This design was run with a modified .lib file in place of the original IHP SG13G2 PDK's. Gate delays, capacitances and power were changed (see the excerpt below), so these are not the results of the original IHP SG13G2. The PDK's .lef, .gds and wire RC files are unchanged.

[src/rtl/i2s_tx.sv]
// i2s_tx: Philips I2S serializer; BCLK/LRCK from the audio divider are sampled as data in the clk_12Mhz domain.
// One stereo pair per frame through a 1-deep holding register; each channel left-justified in its slot.
module i2s_tx #(
   parameter int DATA_WIDTH = 16,
   parameter int SLOT_WIDTH = 16
) (
   input  logic                  clk_12Mhz,
   input  logic                  reset,
   input  logic                  bclk,
   input  logic                  lrck,
   input  logic [DATA_WIDTH-1:0] sample_l,
   input  logic [DATA_WIDTH-1:0] sample_r,
   input  logic                  sample_valid,
   output logic                  sample_ready,
   output logic                  sdata,
   output logic                  locked,
   output logic                  frame_start,
   output logic                  underrun,
   output logic                  sync_err
);
   localparam int FW = 2 * SLOT_WIDTH;
   localparam int CW = $clog2(FW);
   localparam logic [0:0] UNLOCKED = 1'b0;
   localparam logic [0:0] RUN = 1'b1;
   logic [0:0] state;
   logic bclk_q, lrck_q, hold_full;
   logic [FW-1:0] hold, sr;
   logic [CW-1:0] bit_cnt;
   logic [SLOT_WIDTH-1:0] slot_l, slot_r;
   logic bfall, lfall, lrise, accept, run;
   assign bfall = bclk_q & ~bclk;
   assign lfall = lrck_q & ~lrck;
   assign lrise = ~lrck_q & lrck;
   assign run = state == RUN;
   assign locked = run;
   assign sample_ready = ~reset & ~hold_full;
   assign accept = sample_valid & sample_ready;
   assign slot_l = SLOT_WIDTH'(sample_l) << (SLOT_WIDTH - DATA_WIDTH);
   assign slot_r = SLOT_WIDTH'(sample_r) << (SLOT_WIDTH - DATA_WIDTH);
   always_ff @(posedge clk_12Mhz) begin
      if (reset) begin
         state       <= UNLOCKED;
         bclk_q      <= 1'b0;
         lrck_q      <= 1'b0;
         hold_full   <= 1'b0;
         hold        <= '0;
         sr          <= '0;
         bit_cnt     <= '0;
         sdata       <= 1'b0;
         frame_start <= 1'b0;
         underrun    <= 1'b0;
         sync_err    <= 1'b0;
      end else begin
         bclk_q      <= bclk;
         lrck_q      <= lrck;
         frame_start <= 1'b0;
         underrun    <= 1'b0;
         sync_err    <= 1'b0;
         if (accept) begin
            hold      <= {slot_l, slot_r};
            hold_full <= 1'b1;
         end
         // sr is all-zero while unlocked, so the locking edge still drives sdata low
         if (bfall & lfall) begin
            sdata       <= sr[FW-1];
            sr          <= hold_full ? hold : '0;
            underrun    <= ~hold_full;
            sync_err    <= run & (bit_cnt != '0);
            bit_cnt     <= CW'(1);
            frame_start <= 1'b1;
            state       <= RUN;
            if (hold_full) hold_full <= 1'b0;
         end else if (bfall & run) begin
            sdata    <= sr[FW-1];
            sr       <= sr << 1;
            bit_cnt  <= (bit_cnt == CW'(FW - 1)) ? '0 : bit_cnt + 1'b1;
            sync_err <= lrise & (bit_cnt != CW'(SLOT_WIDTH));
         end
      end
   end
endmodule
[config.mk]
export PLATFORM = ihp-sg13g2
export DESIGN_NAME = i2s_tx
export DESIGN_NICKNAME = d
export VERILOG_FILES = /design/src/rtl/i2s_tx.sv
export SDC_FILE = /design/constraint.sdc
export NUM_CORES = 1
export LEC_CHECK = 0
export BUFFER_PORTS_ARGS = -buffer_cell sg13g2_buf_2
export CAP_MARGIN = 25
export CORE_AREA = 20 20 110 202
export DETAILED_ROUTE_END_ITERATION = 10
export DIE_AREA = 0 0 130 222
export LIB_FILES = /design/modified/sg13g2_stdcell_typ_1p20V_25C.lib
export SETUP_SLACK_MARGIN = 0.5
export SYNTH_ARGS = -nofsm -noshare
export SYNTH_HDL_FRONTEND = slang
export SYNTH_SLANG_ARGS = --single-unit
[constraint.sdc]
create_clock -name clk_12Mhz -period 0.91 [get_ports clk_12Mhz]
set_input_delay 0 -clock clk_12Mhz [delete_from_list [all_inputs] [get_ports clk_12Mhz]]
set_output_delay 0 -clock clk_12Mhz [all_outputs]
set_load 0.01 [all_outputs]
[ihp-sg13g2_excerpts/config.mk]
# Excerpt of ihp-sg13g2/config.mk
# A value set with ?= is a default, which the design's own settings replace.
export DONT_USE_CELLS += \
sg13g2_lgcp_1 \
sg13g2_sighold \
sg13g2_slgcp_1 \
sg13g2_dfrbp_2
export MIN_ROUTING_LAYER    ?= Metal2
export MAX_ROUTING_LAYER    ?= Metal5
[ihp-sg13g2_excerpts/tech.lef]
# Excerpt of ihp-sg13g2/lef/sg13g2_tech.lef
LAYER Metal2
  TYPE ROUTING ;
  DIRECTION VERTICAL ;
  PITCH 0.48 ;
  WIDTH 0.20 ;
END Metal2
LAYER Metal3
  TYPE ROUTING ;
  DIRECTION HORIZONTAL ;
  PITCH 0.42 ;
  WIDTH 0.20 ;
END Metal3
LAYER Metal4
  TYPE ROUTING ;
  DIRECTION VERTICAL ;
  PITCH 0.48 ;
  WIDTH 0.20 ;
END Metal4
LAYER Metal5
  TYPE ROUTING ;
  DIRECTION HORIZONTAL ;
  PITCH 0.42 ;
  WIDTH 0.20 ;
END Metal5
# Excerpt of ihp-sg13g2/lef/sg13g2_stdcell.lef
SITE CoreSite
  CLASS CORE ;
  SIZE 0.48 BY 3.78 ;
END CoreSite
[ihp-sg13g2_excerpts/setRC.tcl]
# Excerpt of ihp-sg13g2/setRC.tcl
# kohm/um and pF/um, for estimates until the routed wires are extracted.
set_layer_rc -layer Metal2 -resistance 2.53519E-03 -capacitance 1.69121E-04
set_layer_rc -layer Metal3 -resistance 1.54329E-03 -capacitance 1.82832E-04
set_layer_rc -layer Metal4 -resistance 6.31424E-04 -capacitance 1.66454E-04
set_layer_rc -layer Metal5 -resistance 6.84051E-04 -capacitance 8.57431E-05
set_wire_rc -signal -resistance 2.07259E-03 -capacitance 1.73072E-04
set_wire_rc -clock -resistance 2.48603E-03 -capacitance 1.44812E-04
[ihp-sg13g2_excerpts/modified/cells.lib]
/* modified .lib (not the original values) */
/* An excerpt, not the whole library; the values are the modified ones that the flow read. Cells:
   for some kinds of gate, the type with the most total area after synthesis of the first run. It
   also covers part of the worst setup path after layout of the first run. Delay tables are given
   for some arcs of that path, cut to the rows and columns near its slews and loads. Of an arc's
   conditions, only those that set its delay on the path are kept. Further tables are examples, with
   their first few index points only. Everything else is left out. */
/* /design/modified/sg13g2_stdcell_typ_1p20V_25C.lib (modified) */
library (sg13g2_stdcell_typ_1p20V_25C) {
  delay_model : table_lookup;
  capacitive_load_unit (1,pf);
  leakage_power_unit : "1pW";
  time_unit : "1ns";
  voltage_unit : "1V";
  input_threshold_pct_fall : 50;
  input_threshold_pct_rise : 50;
  nom_voltage : 1.2;
  output_threshold_pct_fall : 50;
  output_threshold_pct_rise : 50;
  slew_lower_threshold_pct_fall : 20;
  slew_lower_threshold_pct_rise : 20;
  slew_upper_threshold_pct_fall : 80;
  slew_upper_threshold_pct_rise : 80;
  power_lut_template (POWER_7x7ds1) {
    variable_1 : input_transition_time;
    variable_2 : total_output_net_capacitance;
  }
  lu_table_template (TIMING_DELAY_7x7ds1) {
    variable_1 : input_net_transition;
    variable_2 : total_output_net_capacitance;
  }
  power_lut_template (passive_POWER_7x1ds1) {
    variable_1 : input_transition_time;
  }
  cell (sg13g2_a221oi_1) {
    area : 14.5152;
    cell_leakage_power : 246.255;
    pin (Y) {
      direction : "output";
      function : "!((A1*A2)+(B1*B2)+C1)";
      timing () {
        related_pin : "B2";
        timing_sense : negative_unate;
        timing_type : combinational;
        when : "(A1 * !A2 * B1 * !C1)";
        cell_rise (TIMING_DELAY_7x7ds1) {
          index_1 ("0.0186, 0.0966");
          index_2 ("0.001, 0.0234");
          values ( \
            "0.0740618, 0.211761", \
            "0.0940242, 0.232937" \
          );
        }
      }
      internal_power () {
        related_pin : "C1";
        rise_power (POWER_7x7ds1) {
          index_1 ("0.0186, 0.0966");
          index_2 ("0.001, 0.0234, 0.039");
          values ( \
            "0.00314908, 0.00341311, 0.00341399", \
            "0.00302801, 0.00321117, 0.00324039" \
          );
        }
      }
    }
    pin (A1) {
      direction : "input";
      capacitance : 0.00341153;
      rise_capacitance : 0.00338244;
      fall_capacitance : 0.00344063;
    }
    pin (A2) {
      direction : "input";
      capacitance : 0.00345284;
      rise_capacitance : 0.00350837;
      fall_capacitance : 0.00339732;
    }
    pin (B1) {
      direction : "input";
      capacitance : 0.00336321;
      rise_capacitance : 0.00335364;
      fall_capacitance : 0.00337278;
    }
    pin (B2) {
      direction : "input";
      capacitance : 0.00347368;
      rise_capacitance : 0.00354804;
      fall_capacitance : 0.00339933;
    }
    pin (C1) {
      direction : "input";
      capacitance : 0.00328429;
      rise_capacitance : 0.00337338;
      fall_capacitance : 0.00319519;
    }
  }
  cell (sg13g2_buf_1) {
    area : 7.2576;
    cell_leakage_power : 176.507;
    pin (X) {
      direction : "output";
      function : "A";
    }
    pin (A) {
      direction : "input";
      capacitance : 0.00205968;
      rise_capacitance : 0.00208638;
      fall_capacitance : 0.00203299;
    }
  }
  cell (sg13g2_buf_2) {
    area : 9.072;
    pin (X) {
      direction : "output";
      function : "A";
      timing () {
        related_pin : "A";
        timing_sense : positive_unate;
        timing_type : combinational;
        cell_rise (TIMING_DELAY_7x7ds1) {
          index_1 ("0.0186, 0.0966, 0.174");
          index_2 ("0.001, 0.0468");
          values ( \
            "0.0426119, 0.0959135", \
            "0.0710664, 0.125189", \
            "0.0894771, 0.144726" \
          );
        }
      }
    }
    pin (A) {
      direction : "input";
      capacitance : 0.00238353;
      rise_capacitance : 0.00242333;
      fall_capacitance : 0.00234372;
    }
  }
  cell (sg13g2_buf_8) {
    area : 23.5872;
    pin (X) {
      direction : "output";
      function : "A";
      timing () {
        related_pin : "A";
        timing_sense : positive_unate;
        timing_type : combinational;
        cell_rise (TIMING_DELAY_7x7ds1) {
          index_1 ("0.0966, 0.174");
          index_2 ("0.001, 0.1872");
          values ( \
            "0.0711957, 0.127448", \
            "0.0898898, 0.147635" \
          );
        }
      }
    }
    pin (A) {
      direction : "input";
      capacitance : 0.00779486;
      rise_capacitance : 0.00792505;
      fall_capacitance : 0.00766468;
    }
  }
  cell (sg13g2_dfrbpq_1) {
    area : 48.9888;
    cell_leakage_power : 898.508;
    pin (Q) {
      direction : "output";
      function : "IQ";
    }
    pin (CLK) {
      direction : "input";
      capacitance : 0.00268659;
      rise_capacitance : 0.00288027;
      fall_capacitance : 0.00246063;
      internal_power () {
        rise_power (passive_POWER_7x1ds1) {
          index_1 ("0.0186, 0.0966");
          values ( \
            "0.0104945, 0.0101275" \
          );
        }
      }
    }
    pin (D) {
      direction : "input";
      capacitance : 0.00137703;
      rise_capacitance : 0.00136724;
      fall_capacitance : 0.00138683;
    }
    pin (RESET_B) {
      direction : "input";
      capacitance : 0.00493406;
      rise_capacitance : 0.00494369;
      fall_capacitance : 0.00492603;
    }
    ff (IQ,IQN) {
      clear : "RESET_B'";
      clocked_on : "CLK";
      next_state : "D";
    }
  }
  cell (sg13g2_dfrbpq_2) {
    area : 50.8032;
    pin (Q) {
      direction : "output";
      function : "IQ";
      timing () {
        related_pin : "CLK";
        timing_sense : non_unate;
        timing_type : rising_edge;
        cell_rise (TIMING_DELAY_7x7ds1) {
          index_1 ("0.0186, 0.0966");
          index_2 ("0.001, 0.0468");
          values ( \
            "0.167479, 0.239245", \
            "0.205028, 0.276785" \
          );
        }
      }
    }
    pin (CLK) {
      direction : "input";
      capacitance : 0.00269569;
      rise_capacitance : 0.0028897;
      fall_capacitance : 0.00246934;
    }
    pin (D) {
      direction : "input";
      capacitance : 0.00138058;
      rise_capacitance : 0.00137093;
      fall_capacitance : 0.00139024;
    }
    pin (RESET_B) {
      direction : "input";
      capacitance : 0.0049768;
      rise_capacitance : 0.00498685;
      fall_capacitance : 0.00496843;
    }
    ff (IQ,IQN) {
      clear : "RESET_B'";
      clocked_on : "CLK";
      next_state : "D";
    }
  }
  cell (sg13g2_inv_1) {
    area : 5.4432;
    cell_leakage_power : 87.5744;
    pin (Y) {
      direction : "output";
      function : "!(A)";
      timing () {
        related_pin : "A";
        timing_sense : negative_unate;
        timing_type : combinational;
        cell_rise (TIMING_DELAY_7x7ds1) {
          index_1 ("0.0186, 0.0966, 0.174");
          index_2 ("0.001, 0.0234, 0.039");
          values ( \
            "0.0166574, 0.0687665, 0.103791", \
            "0.0322651, 0.103177, 0.139597", \
            "0.040062, 0.130434, 0.171102" \
          );
        }
      }
    }
    pin (A) {
      direction : "input";
      capacitance : 0.00378503;
      rise_capacitance : 0.00385334;
      fall_capacitance : 0.00371674;
    }
  }
  cell (sg13g2_mux2_1) {
    area : 18.144;
    cell_leakage_power : 339.948;
    pin (X) {
      direction : "output";
      function : "(!S*A0)+(S*A1)";
      timing () {
        related_pin : "A0";
        timing_sense : positive_unate;
        timing_type : combinational;
        cell_rise (TIMING_DELAY_7x7ds1) {
          index_1 ("0.0186, 0.0966");
          index_2 ("0.001, 0.0234");
          values ( \
            "0.0567666, 0.107509", \
            "0.0822841, 0.133266" \
          );
        }
      }
      internal_power () {
        related_pin : "S";
        rise_power (POWER_7x7ds1) {
          index_1 ("0.0186, 0.0966");
          index_2 ("0.001, 0.0234, 0.039");
          values ( \
            "0.00835063, 0.00870078, 0.00872608", \
            "0.0082666, 0.00859899, 0.00865272" \
          );
        }
      }
    }
    pin (A0) {
      direction : "input";
      capacitance : 0.00255811;
      rise_capacitance : 0.00259717;
      fall_capacitance : 0.00251903;
    }
    pin (A1) {
      direction : "input";
      capacitance : 0.00265384;
      rise_capacitance : 0.00269275;
      fall_capacitance : 0.00261493;
    }
    pin (S) {
      direction : "input";
      capacitance : 0.00464629;
      rise_capacitance : 0.00468886;
      fall_capacitance : 0.00460371;
    }
  }
  cell (sg13g2_nand4_1) {
    area : 10.8864;
    cell_leakage_power : 143.768;
    pin (Y) {
      direction : "output";
      function : "!(A*B*C*D)";
      timing () {
        related_pin : "A";
        timing_sense : negative_unate;
        timing_type : combinational;
        cell_fall (TIMING_DELAY_7x7ds1) {
          index_1 ("0.0186, 0.0966, 0.174");
          index_2 ("0.001, 0.0234, 0.039");
          values ( \
            "0.0359996, 0.148812, 0.22599", \
            "0.0524688, 0.169786, 0.247253", \
            "0.0640729, 0.190729, 0.268684" \
          );
        }
      }
    }
    pin (A) {
      direction : "input";
      capacitance : 0.00373234;
      rise_capacitance : 0.00377321;
      fall_capacitance : 0.00369145;
    }
    pin (B) {
      direction : "input";
      capacitance : 0.00391344;
      rise_capacitance : 0.00403907;
      fall_capacitance : 0.0037878;
    }
    pin (C) {
      direction : "input";
      capacitance : 0.00393779;
      rise_capacitance : 0.00407995;
      fall_capacitance : 0.00379564;
    }
    pin (D) {
      direction : "input";
      capacitance : 0.00389914;
      rise_capacitance : 0.00405765;
      fall_capacitance : 0.00374065;
    }
  }
  cell (sg13g2_nor2b_1) {
    area : 9.072;
    cell_leakage_power : 196.69;
    pin (Y) {
      direction : "output";
      function : "!(A+!B_N)";
    }
    pin (A) {
      direction : "input";
      capacitance : 0.00292348;
      rise_capacitance : 0.00299738;
      fall_capacitance : 0.00284958;
    }
    pin (B_N) {
      direction : "input";
      capacitance : 0.00226593;
      rise_capacitance : 0.00229613;
      fall_capacitance : 0.00223574;
    }
  }
  cell (sg13g2_nor2b_2) {
    area : 12.7008;
    pin (Y) {
      direction : "output";
      function : "!(A+!B_N)";
      timing () {
        related_pin : "B_N";
        timing_sense : positive_unate;
        timing_type : combinational;
        cell_rise (TIMING_DELAY_7x7ds1) {
          index_1 ("0.0186, 0.0966");
          index_2 ("0.001, 0.0468");
          values ( \
            "0.0463488, 0.126249", \
            "0.0687846, 0.148755" \
          );
        }
      }
    }
    pin (A) {
      direction : "input";
      capacitance : 0.00567165;
      rise_capacitance : 0.00582798;
      fall_capacitance : 0.00551533;
    }
    pin (B_N) {
      direction : "input";
      capacitance : 0.00268047;
      rise_capacitance : 0.00272502;
      fall_capacitance : 0.00263592;
    }
  }
  cell (sg13g2_o21ai_1) {
    area : 9.072;
    cell_leakage_power : 240.616;
    pin (Y) {
      direction : "output";
      function : "!((A1+A2)*B1)";
      timing () {
        related_pin : "A1";
        timing_sense : negative_unate;
        timing_type : combinational;
        cell_rise (TIMING_DELAY_7x7ds1) {
          index_1 ("0.0186, 0.0966");
          index_2 ("0.001, 0.0234, 0.039");
          values ( \
            "0.0461206, 0.154303, 0.228379", \
            "0.0657903, 0.176662, 0.250934" \
          );
        }
      }
    }
    pin (A1) {
      direction : "input";
      capacitance : 0.00401214;
      rise_capacitance : 0.00412237;
      fall_capacitance : 0.00390191;
    }
    pin (A2) {
      direction : "input";
      capacitance : 0.00397531;
      rise_capacitance : 0.00419777;
      fall_capacitance : 0.00375286;
    }
    pin (B1) {
      direction : "input";
      capacitance : 0.00381946;
      rise_capacitance : 0.00392655;
      fall_capacitance : 0.00371237;
    }
  }
  cell (sg13g2_or3_1) {
    area : 12.7008;
    cell_leakage_power : 196.296;
    pin (X) {
      direction : "output";
      function : "(A+B+C)";
      timing () {
        related_pin : "A";
        timing_sense : positive_unate;
        timing_type : combinational;
        cell_rise (TIMING_DELAY_7x7ds1) {
          index_1 ("0.0186, 0.0966");
          index_2 ("0.001, 0.0234, 0.039");
          values ( \
            "0.0658475, 0.134841, 0.179425", \
            "0.107551, 0.176947, 0.22149" \
          );
        }
      }
    }
    pin (A) {
      direction : "input";
      capacitance : 0.00256829;
      rise_capacitance : 0.00257876;
      fall_capacitance : 0.00255782;
    }
    pin (B) {
      direction : "input";
      capacitance : 0.00250235;
      rise_capacitance : 0.00253874;
      fall_capacitance : 0.00246597;
    }
    pin (C) {
      direction : "input";
      capacitance : 0.00237905;
      rise_capacitance : 0.0024744;
      fall_capacitance : 0.00228371;
    }
  }
  cell (sg13g2_tiehi) {
    area : 7.2576;
    cell_leakage_power : 104.519;
    pin (L_HI) {
      direction : "output";
      function : "1";
    }
  }
  cell (sg13g2_xnor2_1) {
    area : 14.5152;
    cell_leakage_power : 257.092;
    pin (Y) {
      direction : "output";
      function : "!(A^B)";
      timing () {
        related_pin : "A";
        timing_sense : non_unate;
        timing_type : combinational;
        cell_rise (TIMING_DELAY_7x7ds1) {
          index_1 ("0.0186, 0.0966");
          index_2 ("0.001, 0.0234");
          values ( \
            "0.0462367, 0.158453", \
            "0.0696471, 0.185796" \
          );
        }
      }
    }
    pin (A) {
      direction : "input";
      capacitance : 0.00719589;
      rise_capacitance : 0.00723837;
      fall_capacitance : 0.00715341;
    }
    pin (B) {
      direction : "input";
      capacitance : 0.00651304;
      rise_capacitance : 0.0065403;
      fall_capacitance : 0.00648577;
    }
  }
}
(results with the modified .lib)
Cells and area after synthesis of the first run, for the excerpt's cell types:

Cells by type
* dfrbpq_1: number 77, total area 3772.1 um^2
* mux2_1: number 33, total area 598.8 um^2
* a221oi_1: number 31, total area 450.0 um^2
* nand4_1: number 32, total area 348.4 um^2
* nor2b_1: number 36, total area 326.6 um^2
* inv_1: number 34, total area 185.1 um^2
* buf_1: number 20, total area 145.2 um^2
* buf_8: number 4, total area 94.3 um^2
* buf_2: number 9, total area 81.6 um^2
* o21ai_1: number 9, total area 81.6 um^2
* or3_1: number 4, total area 50.8 um^2
* nor2b_2: number 2, total area 25.4 um^2
* xnor2_1: number 1, total area 14.5 um^2
* tiehi: number 1, total area 7.3 um^2
* other types (11): number 94, total area 885.4 um^2
* all cells: number 387, total area 7067.1 um^2

Worst setup path after layout of the first run, arc by arc:

Loads are pin plus wire capacitance. Wire resistance can move a delay away from a plain table lookup.

* path kind: register -> register
* launch clock arrival: 0.2053 ns

Arc by arc
* dfrbpq_2: timing arc CLK->Q, edge in and out rise->rise, input wire delay 0.0000 ns, slew at the input 0.0186 ns, fanout 3, output load 0.0142 pF, cell delay 0.1880 ns, arrival at the output 0.3933 ns
* nor2b_2: timing arc B_N->Y, edge in and out rise->rise, input wire delay 0.0001 ns, slew at the input 0.0421 ns, fanout 5, output load 0.0386 pF, cell delay 0.1182 ns, arrival at the output 0.5116 ns
* buf_8: timing arc A->X, edge in and out rise->rise, input wire delay 0.0008 ns, slew at the input 0.1019 ns, fanout 6, output load 0.0526 pF, cell delay 0.0876 ns, arrival at the output 0.6001 ns
* buf_2: timing arc A->X, edge in and out rise->rise, input wire delay 0.0010 ns, slew at the input 0.0313 ns, fanout 2, output load 0.0122 pF, cell delay 0.0602 ns, arrival at the output 0.6614 ns
* nand4_1: timing arc A->Y, edge in and out rise->fall, input wire delay 0.0002 ns, slew at the input 0.0272 ns, fanout 1, output load 0.0074 pF, cell delay 0.0701 ns, arrival at the output 0.7317 ns
* a221oi_1: timing arc B2->Y, edge in and out fall->rise, input wire delay 0.0001 ns, slew at the input 0.0731 ns, fanout 1, output load 0.0049 pF, cell delay 0.1124 ns, arrival at the output 0.8441 ns

* data arrival time: 0.8442 ns
* required time: 0.9797 ns
* path slack: 0.1355 ns

(results with the modified .lib)
==> results of run 1 <==
[layer usage]
layer,GRT usage (%),part of all wire [%],vias to the layer above,routed length [µm]
Metal3,8.94,36,123,5090
Metal2,20.7,58,1501,8180
Metal4,0.168,6.0,0,854
Metal5,0,0,-,0
Metal1,-,-,1848,-
[through the flow]
| step | util (%) | cell area (µm²) | hold WS [ns] |
|---|---|---|---|
| after detailed placement | 50.9 | 8120 | 0.134 |
| final | 65.8 | 10500 | 0.0288 |
| after CTS | 63.9 | 10200 | 0.00874 |
| after global routing | 65.8 | 10500 | 0.0300 |
| after global placement | 50.9 | 8120 | 0.133 |
| after floorplan | - | 7730 | 0.0663 |
[cells by family after synthesis]
logic type | count (synthesis)
buf+inv | 72
other cells | 1
xor+xnor | 1
flops | 77
simple gates | 122
compound gates | 81
mux | 33
[cell type report]
class | count | area share (%)
timing repair buffer | 179 | 22.3
inverter | 34 | 1.76
multi-input combinational | 237 | 26.4
clock buffer | 31 | 8.17
sequential | 77 | 36.1
tie | 77 | 5.33
[flip-flops by register name, summed over array words and instances, names as in the netlist]
signal       flops
bit_cnt          5
bclk_q           1
sync_err         1
sr              32
locked           1
hold            32
lrck_q           1
underrun         1
frame_start      1
hold_full        1
sdata            1
[layout by cell type (no fill, tap or decap), types with 2 or more instances in the layout]
| cell type | count |
|---|---|
| a21oi_1 | 34 |
| a21oi_2 | 6 |
| a221oi_1 | 31 |
| buf_1 | 64 |
| buf_16 | 22 |
| buf_2 | 60 |
| buf_4 | 7 |
| buf_8 | 21 |
| dfrbpq_1 | 69 |
| dfrbpq_2 | 8 |
| dlygate4sd3_1 | 36 |
| inv_1 | 34 |
| mux2_1 | 33 |
| nand2_1 | 2 |
| nand2_2 | 2 |
| nand2b_1 | 35 |
| nand4_1 | 32 |
| nor2_2 | 2 |
| nor2b_1 | 36 |
| nor2b_2 | 2 |
| o21ai_1 | 9 |
| or3_1 | 4 |
| or4_1 | 2 |
| tiehi | 77 |
[report_power, final]
group          total [µW]  internal (µW)  switching, µW
clock                4140           3060           1080
sequential           4580           4530           55.4
combinational         715            441            273
total                9440           8030           1410
[worst reg2reg max path, stage by stage, from the launching register on]
cell,delay [ns]
dfrbpq_2,0.19
nor2b_2,0.12
buf_8,0.09
buf_2,0.06
nand4_1,0.07
a221oi_1,0.11
[repair_timing]
action                                 4_1_cts  5_1_grt
setup endpoints to repair                   81       81
pin swaps                                   38       30
gates resized for setup                     64       31
endpoints found under the hold margin       37        0
setup buffers                               37        4
hold buffers                                36        0
[worst min path at each step]
| stage | startpoint | endpoint | slack [ns] | cells past startpoint |
|---|---|---|---|---|
| 3_3_place_gp | lrck | lrck_q | 0.13 | 2 |
| 6_report | reset | sr[26] | 0.03 | 3 |
| 5_1_grt | reset | sr[26] | 0.03 | 3 |
| 2_1_floorplan | bclk | bclk_q | 0.07 | 1 |
| 3_5_place_dp | bclk | bclk_q | 0.13 | 2 |
| 4_1_cts | reset | sr[26] | 0.009 | 3 |
==> summary.md, run 1 <==
| Metric | Value |
|---|---|
| Nets | 660 |
| Ranking of synthesized cells by area | dfrbpq_1, mux2_1, a221oi_1, a21oi_1, nand4_1 |
| Crit path DAT | 0.84 ns |
| Core area | 15,900 µm² |
| Leak Pwr | 0.744 µW |
| Synth Cell Area | 7070 µm² |
| Crit-path slowest cell | dfrbpq_2 |
| CTS clk-pin slew, worst paths | 0.02 ns |
| Pwr per Cell Area | 900 nW/µm² |
| Antenna-violating nets left | 0 |
| FMAX | 1290 MHz |
| Yosys top cell by area | dfrbpq_1 |
| Peak supply drop | 7.88 mV |
| First-pass iteration count of the detailed router | 4 |
| Crit path max fanout | 6 |
| Register area | 3790 µm² |
| # port buffers | 42 |
| Final setup viols | 0 |
| CTS Buf Count | 17 |
| Non-Filler Instances | 635 |
| Via Count | 3,472 |
| Critical R2R Launch | bclk_q |
| R2R Setup Slk | 0.14 ns |
| Worst Tran Pin Value | 0.170 ns |
| Complex-gate fraction of the synthesized area | 12.8% |
| Die Wd | 130 µm |
| DP HPWL | 9.89 mm |
| Delay-heaviest family, CP | flip-flops |
| Stages on the worst setup path | 5 |
| Max cap viols | 0 |
| XOR/XNOR Fraction of Synth Area | 0.205% |
| Crit path largest cell delay | 0.19 ns |
| Ys flop type | dfrbpq_1 |
| Worst setup margin | 0.136 ns |
| CP Launch Type | flop |
| Post-synthesis sequential area ratio | 53.4% |
| Yosys cell types | 25 |
| Clock tree from TritonCTS | built |
| CP Capture Type | flop |
| CP bufs+invs | 2 |
| Start point of the critical path | bclk_q |
| Routability cong. | 0.511 |
| Root Buffer | buf_8 |
| Seq cells post-synth | 77 |
| Tap Count | 0 |
| Drt drc | 0 |
| Area share of the largest cell type after synthesis | 53.4% |
| Largest net degree at the start of global routing | 17 |
| DP Cell Count | 527 |
| GRT Residual Overflow | 0 |
| N_diodes | 0 |
| Largest family of logic cells by synthesized area | simple AND/OR/NAND/NOR gates |
| Setup CP Type | flop to flop |
| Clock skew | 0.00628 ns |
| Simple-gate portion of the synthesized area | 16.8% |
| Global-route wire length before repair | 22.3 mm |
| Pre-CTS setup slack | 0.0404 ns |
| Mux cell area share after synthesis | 8.47% |
| Initial Util | 44.3% |
| Vias in the first global route | 3,489 |
| Die ar. | 28,900 µm² |
| Setup crit end | sr[27] |
| Clock tree buffer depth | 2 |
| Status | complete, but fails checks |
| Ys Warns | 1 |
| Violated checks | max-fanout violations |
| R2R cell count | 5 |
| Setup TNS | 0 ns |
| # IOs | 43 |
| Worst skew pair latency | 0.21 ns |
| CTS sink count | 77 |
| Share of cells above drive strength 1 | 20.8% |
| Routed wire length | 14.1 mm |
| Initial antenna violation count | 0 |
| Total GRT Usage | 7.00% |
| Most common cell in the netlist | dfrbpq_1 |
| H-Tree Depth | 4 |
| Post-synthesis cell count | 387 |
| Die Y | 222 µm |
| Critical-path cell list | nor2b_2 > buf_8 > buf_2 > nand4_1 > a221oi_1 |
| Critical Path RT | 0.98 ns |
| Period utilisation layout | 85.1% |
| Hold Crit Class | primary input to flop |
| Final min period | 0.774 ns |
| Hold Vio Cnt, Final | 0 |
| Drt first-iter violations | 224 |
| Synthesized area per cell | 18.3 µm² |
| Unrepaired setup endpoints after global routing | true |
| Design Power | 9440 µW |
| Wire per inst | 22.2 µm |
| Slew Limit Fails | 0 |
| Rows | 47 |
| Multi-input logic area | 2770 µm² |
| Vias/cell | 5.47 |
| FILL cells | 763 |
| Max-Slew Margin vs Limit | 93.2% |
| Max-fanout violation count | 1 |
| Most frequent cells after synthesis | dfrbpq_1, a21oi_1, nor2b_1, nand2b_1, inv_1 |
| Layout area overhead | 48.4% |
| Worst r2r dst | sr[27] |
Power figures use the tool's default switching activity.
==> run 2: changes to the inputs <==
- CORE_AREA: 20 20 110 202 -> 20 20 147 150
- DIE_AREA: 0 0 130 222 -> 0 0 167 170
(results with the modified .lib)
==> run 2 against run 1 <==
Against the previous run:
- the flow still finishes with violations (max-fanout violations)
- critical path depth grew 1
- sequential power about the same
- fmax is 0.53% higher
- largest cell class unchanged
==> summary.md, run 2 (synthesis gave the netlist of run 1 again) <==
| Metric | Value |
|---|---|
| First-pass iteration count of the detailed router | 4 |
| Layout area overhead | 47.8% |
| Hold Crit Class | primary input to flop |
| Core area | 15,800 µm² |
| CTS clk-pin slew, worst paths | 0.02 ns |
| Crit-path slowest cell | dfrbpq_2 |
| Initial Util | 44.7% |
| Unrepaired setup endpoints after global routing | true |
| Crit path max fanout | 7 |
| Critical-path cell list | nor2b_2 > o21ai_1 > buf_8 > buf_1 > buf_2 > a221oi_1 |
| Global-route wire length before repair | 22.6 mm |
| N_diodes | 0 |
| Crit path largest cell delay | 0.19 ns |
| Clock skew | 0.00624 ns |
| Post-CTS Hold Fix Bufs | 37 |
| Slew Limit Fails | 0 |
| Wire per inst | 21.8 µm |
| Largest registers | hold: 32 flops, sr: 32 flops, bit_cnt: 5 flops |
| Clock tree buffer depth | 2 |
| # port buffers | 42 |
| Root Buffer | buf_4 |
| Cell depth of the worst min-delay path | 5 |
| Via Count | 3,510 |
| Commonest non-fill, non-tap cell in the layout | tiehi |
| Vias/cell | 5.47 |
| Most frequent cells in the layout | tiehi, dfrbpq_1, buf_1 |
| Setup CP Type | flop to flop |
| Routed wire length | 14.0 mm |
| GRT Residual Overflow | 0 |
| Critical Path RT | 1.02 ns |
| Max cap viols | 0 |
| Peak supply drop | 12.4 mV |
| Drt drc | 0 |
| CTS Buf Count | 17 |
| Drt first-iter violations | 197 |
| Hold Vio Cnt, Final | 0 |
| Largest net degree at the start of global routing | 17 |
| Tap Count | 0 |
| Fin area | 10,400 µm² |
| R2R cell count | 6 |
| CP Launch Type | flop |
| Leak Pwr | 0.737 µW |
| Vias in the first global route | 3,716 |
| Final setup viols | 0 |
| Placed cell area | 8180 µm² |
| Max-fanout violation count | 1 |
| Period utilisation layout | 84.7% |
| Total GRT Usage | 6.79% |
| Die Wd | 167 µm |
| FMAX | 1300 MHz |
| Status | complete, but fails checks |
| H-Tree Depth | 4 |
| Max-Slew Margin vs Limit | 92.9% |
| Rows | 33 |
| Final min period | 0.770 ns |
| Setup TNS | 0 ns |
| Initial antenna violation count | 0 |
| Worst Tran Pin Value | 0.178 ns |
| Nets | 666 |
| CTS sink count | 77 |
| CP Capture Type | flop |
| WHS | 0.00762 ns |
| Share of cells above drive strength 1 | 21.8% |
| Routability cong. | 0.481 |
| Pwr per Cell Area | 756 nW/µm² |
| # IOs | 43 |
| Die Y | 170 µm |
| Clock tree from TritonCTS | built |
| Die ar. | 28,400 µm² |
| Antenna-violating nets left | 0 |
| Crit path DAT | 0.88 ns |
| Violated checks | max-fanout violations |
| Design Power | 7900 µW |
| Worst skew pair latency | 0.24 ns |
| DP HPWL | 9.56 mm |
## run 2: cell types whose count changed in the layout (fill, tap and decap cells not counted), sizes merged
cell | previous run | this run
buf | 174 | 180
dlygate4sd3 | 36 | 37
## run 2: timing repair
| item | CTS | global route |
|---|---|---|
| gates cloned | 0 | 0 |
| resized for setup | 83 | 20 |
| pin swaps | 57 | 27 |
| endpoints found under the setup margin | 81 | 81 |
| setup buffers | 39 | 5 |
| endpoints found under the hold margin | 37 | 2 |
## run 2: stage by stage
stage | util, % | std cells | setup WS [ns]
6_report | 66.1 | 642 | 0.140
2_1_floorplan | - | 463 | 0.198
3_5_place_dp | 51.7 | 529 | 0.102
5_1_grt | 66.1 | 642 | 0.124
4_1_cts | 64.6 | 637 | 0.179
3_3_place_gp | 51.7 | 529 | 0.140
## run 2: area by class of cell
type	count	area [µm²]
Sequential cell	77	3790
Tie cell	77	559
Clock buffer	32	506
Multi-Input combinational cell	237	2760
Fill cell	745	5360
Inverter	34	185
Timing Repair Buffer	185	2650
## run 2: power breakdown
group | internal (µW) | switching [µW] | total [µW]
registers | 4520 | 52.8 | 4570
logic | 472 | 283 | 755
clock network | 1660 | 906 | 2570
## run 2: final timing paths
| kind | startpoint | end | slack, ns |
|---|---|---|---|
| min | lrck | sr[26] | 0.008 |
| max | lrck_q | sr[22] | 0.14 |
| min reg2reg | hold[26] | sr[26] | 0.27 |
| max reg2reg | lrck_q | sr[22] | 0.14 |
## run 2: critical path: cells and delay by family (launching register included)
| family | cells | cell delay (ns) |
|---|---|---|
| compound gates | 2 | 0.16 |
| flops | 1 | 0.19 |
| buf+inv | 3 | 0.19 |
| simple gates | 1 | 0.10 |
## run 2: metal layers
metal | GRT usage, % | wire (µm)
Metal2 | 18.1 | 7720
Metal5 | 0 | 0
Metal4 | 0.193 | 523
Metal3 | 9.95 | 5730
==> run 3: changes to the inputs <==
- ABC_AREA: not set -> 1
- clock period: 0.91 -> 0.8 ns (I/O delays scaled with it)
(results with the modified .lib)
==> run 3 against run 2 <==
Against the previous run:
- the flow finishes with violations (negative hold slack, max-fanout violations)
- first-iteration DRC count down 11%
- global-route usage fell by 0.26 points
- synthesized cell count is 25% higher
- final area rose by 3.2%
- synthesized area is 0.49% higher
- fmax rose by 3.2%
- core utilization is 2.1 points higher
==> summary.md, run 3 <==
| Metric | Value |
|---|---|
| Commonest non-fill, non-tap cell in the layout | tiehi |
| Clock network power share | 32.2% |
| Root Buffer | buf_4 |
| CTS clk-pin slew, worst paths | 0.02 ns |
| Tap Count | 0 |
| Layout area overhead | 51.8% |
| FMAX | 1340 MHz |
| Period utilisation layout | 93.3% |
| Multi-input logic area | 2800 µm² |
| # port buffers | 42 |
| Setup CP Type | flop to flop |
| Most frequent cells after synthesis | dfrbpq_1, nor2_1, inv_1, nand2_1, a21oi_1 |
| Most frequent cells in the layout | tiehi, dfrbpq_1, inv_1 |
| Wire per inst | 19.2 µm |
| Ranking of synthesized cells by area | dfrbpq_1, nor2_1, nand2_1, inv_1, a21oi_1 |
| Rows | 33 |
| DP HPWL | 8.60 mm |
| Critical Path RT | 0.91 ns |
| Post-synthesis sequential area ratio | 53.1% |
| Global-route wire length before repair | 21.3 mm |
| Int Pwr | 7530 µW |
| Clock tree buffer depth | 2 |
| Vias in the first global route | 3,520 |
| Drt drc | 0 |
| Leak Pwr | 0.711 µW |
| Area share of the largest cell type after synthesis | 53.1% |
| Via Count | 3,541 |
| Violated checks | negative hold slack, max-fanout violations |
| Nets | 751 |
| N_diodes | 0 |
| H-Tree Depth | 4 |
| Sw power | 1390 µW |
| Design Power | 8910 µW |
| Worst Tran Pin Value | 0.162 ns |
| Peak supply drop | 23.9 mV |
| Clock skew | 0.00746 ns |
| Slew Limit Fails | 0 |
| Initial antenna violation count | 0 |
| # IOs | 43 |
| Ys Warns | 1 |
| Unrepaired setup endpoints after global routing | true |
| Switching Share | 15.5% |
| Hold Vio Cnt, Final | 1 |
| Crit path DAT | 0.86 ns |
| Routability cong. | 0.488 |
| Final min period | 0.747 ns |
| Register area | 3780 µm² |
| Final setup viols | 0 |
| Total GRT Usage | 6.53% |
| Ys flop type | dfrbpq_1 |
| First-pass iteration count of the detailed router | 4 |
| FILL cells | 734 |
| Setup TNS | 0 ns |
| Synth Cell Area | 7100 µm² |
| WHS | -0.0292 ns |
| Die Y | 170 µm |
| Die Wd | 167 µm |
| CTS Buf Count | 17 |
| Cell depth of the worst min-delay path | 5 |
| Routed wire length | 13.9 mm |
| Reg power frac | 58.3% |
| Worst skew pair latency | 0.24 ns |
| Initial Util | 44.9% |
| Seq cells post-synth | 77 |
| CTS sink count | 77 |
| Synthesized area per cell | 14.7 µm² |
| Post-synthesis cell count | 482 |
| Vias/cell | 4.88 |
| Max-Slew Margin vs Limit | 93.5% |
| CP Launch Type | flop |
| Yosys cell types | 21 |
| Gate power share | 9.4% |
| Pwr per Cell Area | 827 nW/µm² |
| Status | complete, but fails checks |
| Most common cell in the netlist | dfrbpq_1 |
| Hold Crit Class | primary input to flop |
| Core area | 15,800 µm² |
| Clock tree from TritonCTS | built |
| Antenna-violating nets left | 0 |
| R2R cell count | 10 |
| Max cap viols | 0 |
| Yosys top cell by area | dfrbpq_1 |
| Die ar. | 28,400 µm² |
| Share of cells above drive strength 1 | 30.3% |
| Max-fanout violation count | 1 |
| Drt first-iter violations | 176 |
| Largest net degree at the start of global routing | 17 |
| GRT Residual Overflow | 0 |
| CP Capture Type | flop |
| Largest registers | hold: 32 flops, sr: 32 flops, bit_cnt: 5 flops |
| Crit path max fanout | 2 |
==> run 3: cell count changes in the layout (fill, tap and decap cells not counted), moves of 23 or more <==
cell	previous run	this run
buf_1	60	37
nand3_1	1	27
nand2_1	2	49
o21ai_1	9	32
nor2_2	2	30
mux2_1	33	0
nand2b_1	33	3
nor2_1	1	54
a221oi_1	31	0
inv_1	34	66
nor2b_1	36	8
nand4_1	32	0
==> run 3: per-layer routing <==
| metal | vias up | part of all wire (%) | GRT usage (%) | wire length (µm) |
|---|---|---|---|---|
| Metal3 | 98 | 38 | 9.23 | 5260 |
| Metal1 | 1952 | - | - | - |
| Metal5 | - | 0.065 | 0 | 9 |
| Metal2 | 1489 | 58 | 17.9 | 8020 |
| Metal4 | 2 | 4.5 | 0.193 | 621 |
==> run 3: path summary, 6_finish.rpt <==
check	slack (ns)	to	from
min	-0.03	sync_err	lrck
max	0.05	sync_err	lrck_q
max reg2reg	0.05	sync_err	lrck_q
min reg2reg	0.26	hold[18]	hold[18]
==> run 3: cells by family (layout without fill, tap and decap cells) <==
group,after synthesis,in the layout,synth area share [%]
AND/OR/NAND/NOR,226,226,25.7
buffers and inverters,102,269,11.3
flip-flops,77,77,53.1
AO/OA/AOI/OAI,76,76,9.76
other,1,77,0.102
==> run 3: power by group through the flow <==
stage / Sequential (µW) / Combinational, µW / Clock [µW]
CTS: 5200 / 750 / 2930
global placement: 5230 / 439 / 0
global route: 5200 / 902 / 3100
detailed placement: 5230 / 450 / 0
floorplan: 5220 / 392 / 0
finish: 5200 / 841 / 2870
==> run 3: layout make-up <==
class	count	share of cell area (%)
clock buffer	30	4.56
inverter	74	4.07
multi-input combinational	302	26.0
sequential	77	35.1
tie	77	5.18
timing repair buffer	165	25.1
==> run 3: per-stage QoR <==
step | std cells | setup WS (ns) | util (%) | instance area, µm² | hold slack (ns)
global placement | 617 | 0.0290 | 52.0 | 8210 | 0.120
detailed placement | 617 | -0.00871 | 52.0 | 8210 | 0.120
CTS | 715 | 0.0783 | 64.8 | 10200 | -0.0756
finish | 725 | 0.0533 | 68.2 | 10800 | -0.0292
floorplan | 558 | 0.152 | - | 8030 | 0.0698
global route | 725 | 0.0184 | 68.2 | 10800 | -0.0371
==> run 3: repair_timing <==
item,4_1_cts,5_1_grt
hold buffers,33,2
pin swaps,30,28
setup buffers,35,8
hold endpoints to repair,36,5
gates resized for setup,82,70
setup endpoints to repair,81,82
==> run 3: critical path, cell delays in order, from the launching register on <==
cell,delay (ns)
dfrbpq_2,0.19
nand2_2,0.04
buf_2,0.06
buf_1,0.05
buf_1,0.05
buf_1,0.05
buf_2,0.05
buf_2,0.06
nor3_2,0.05
nor2_1,0.02
nor2_1,0.03
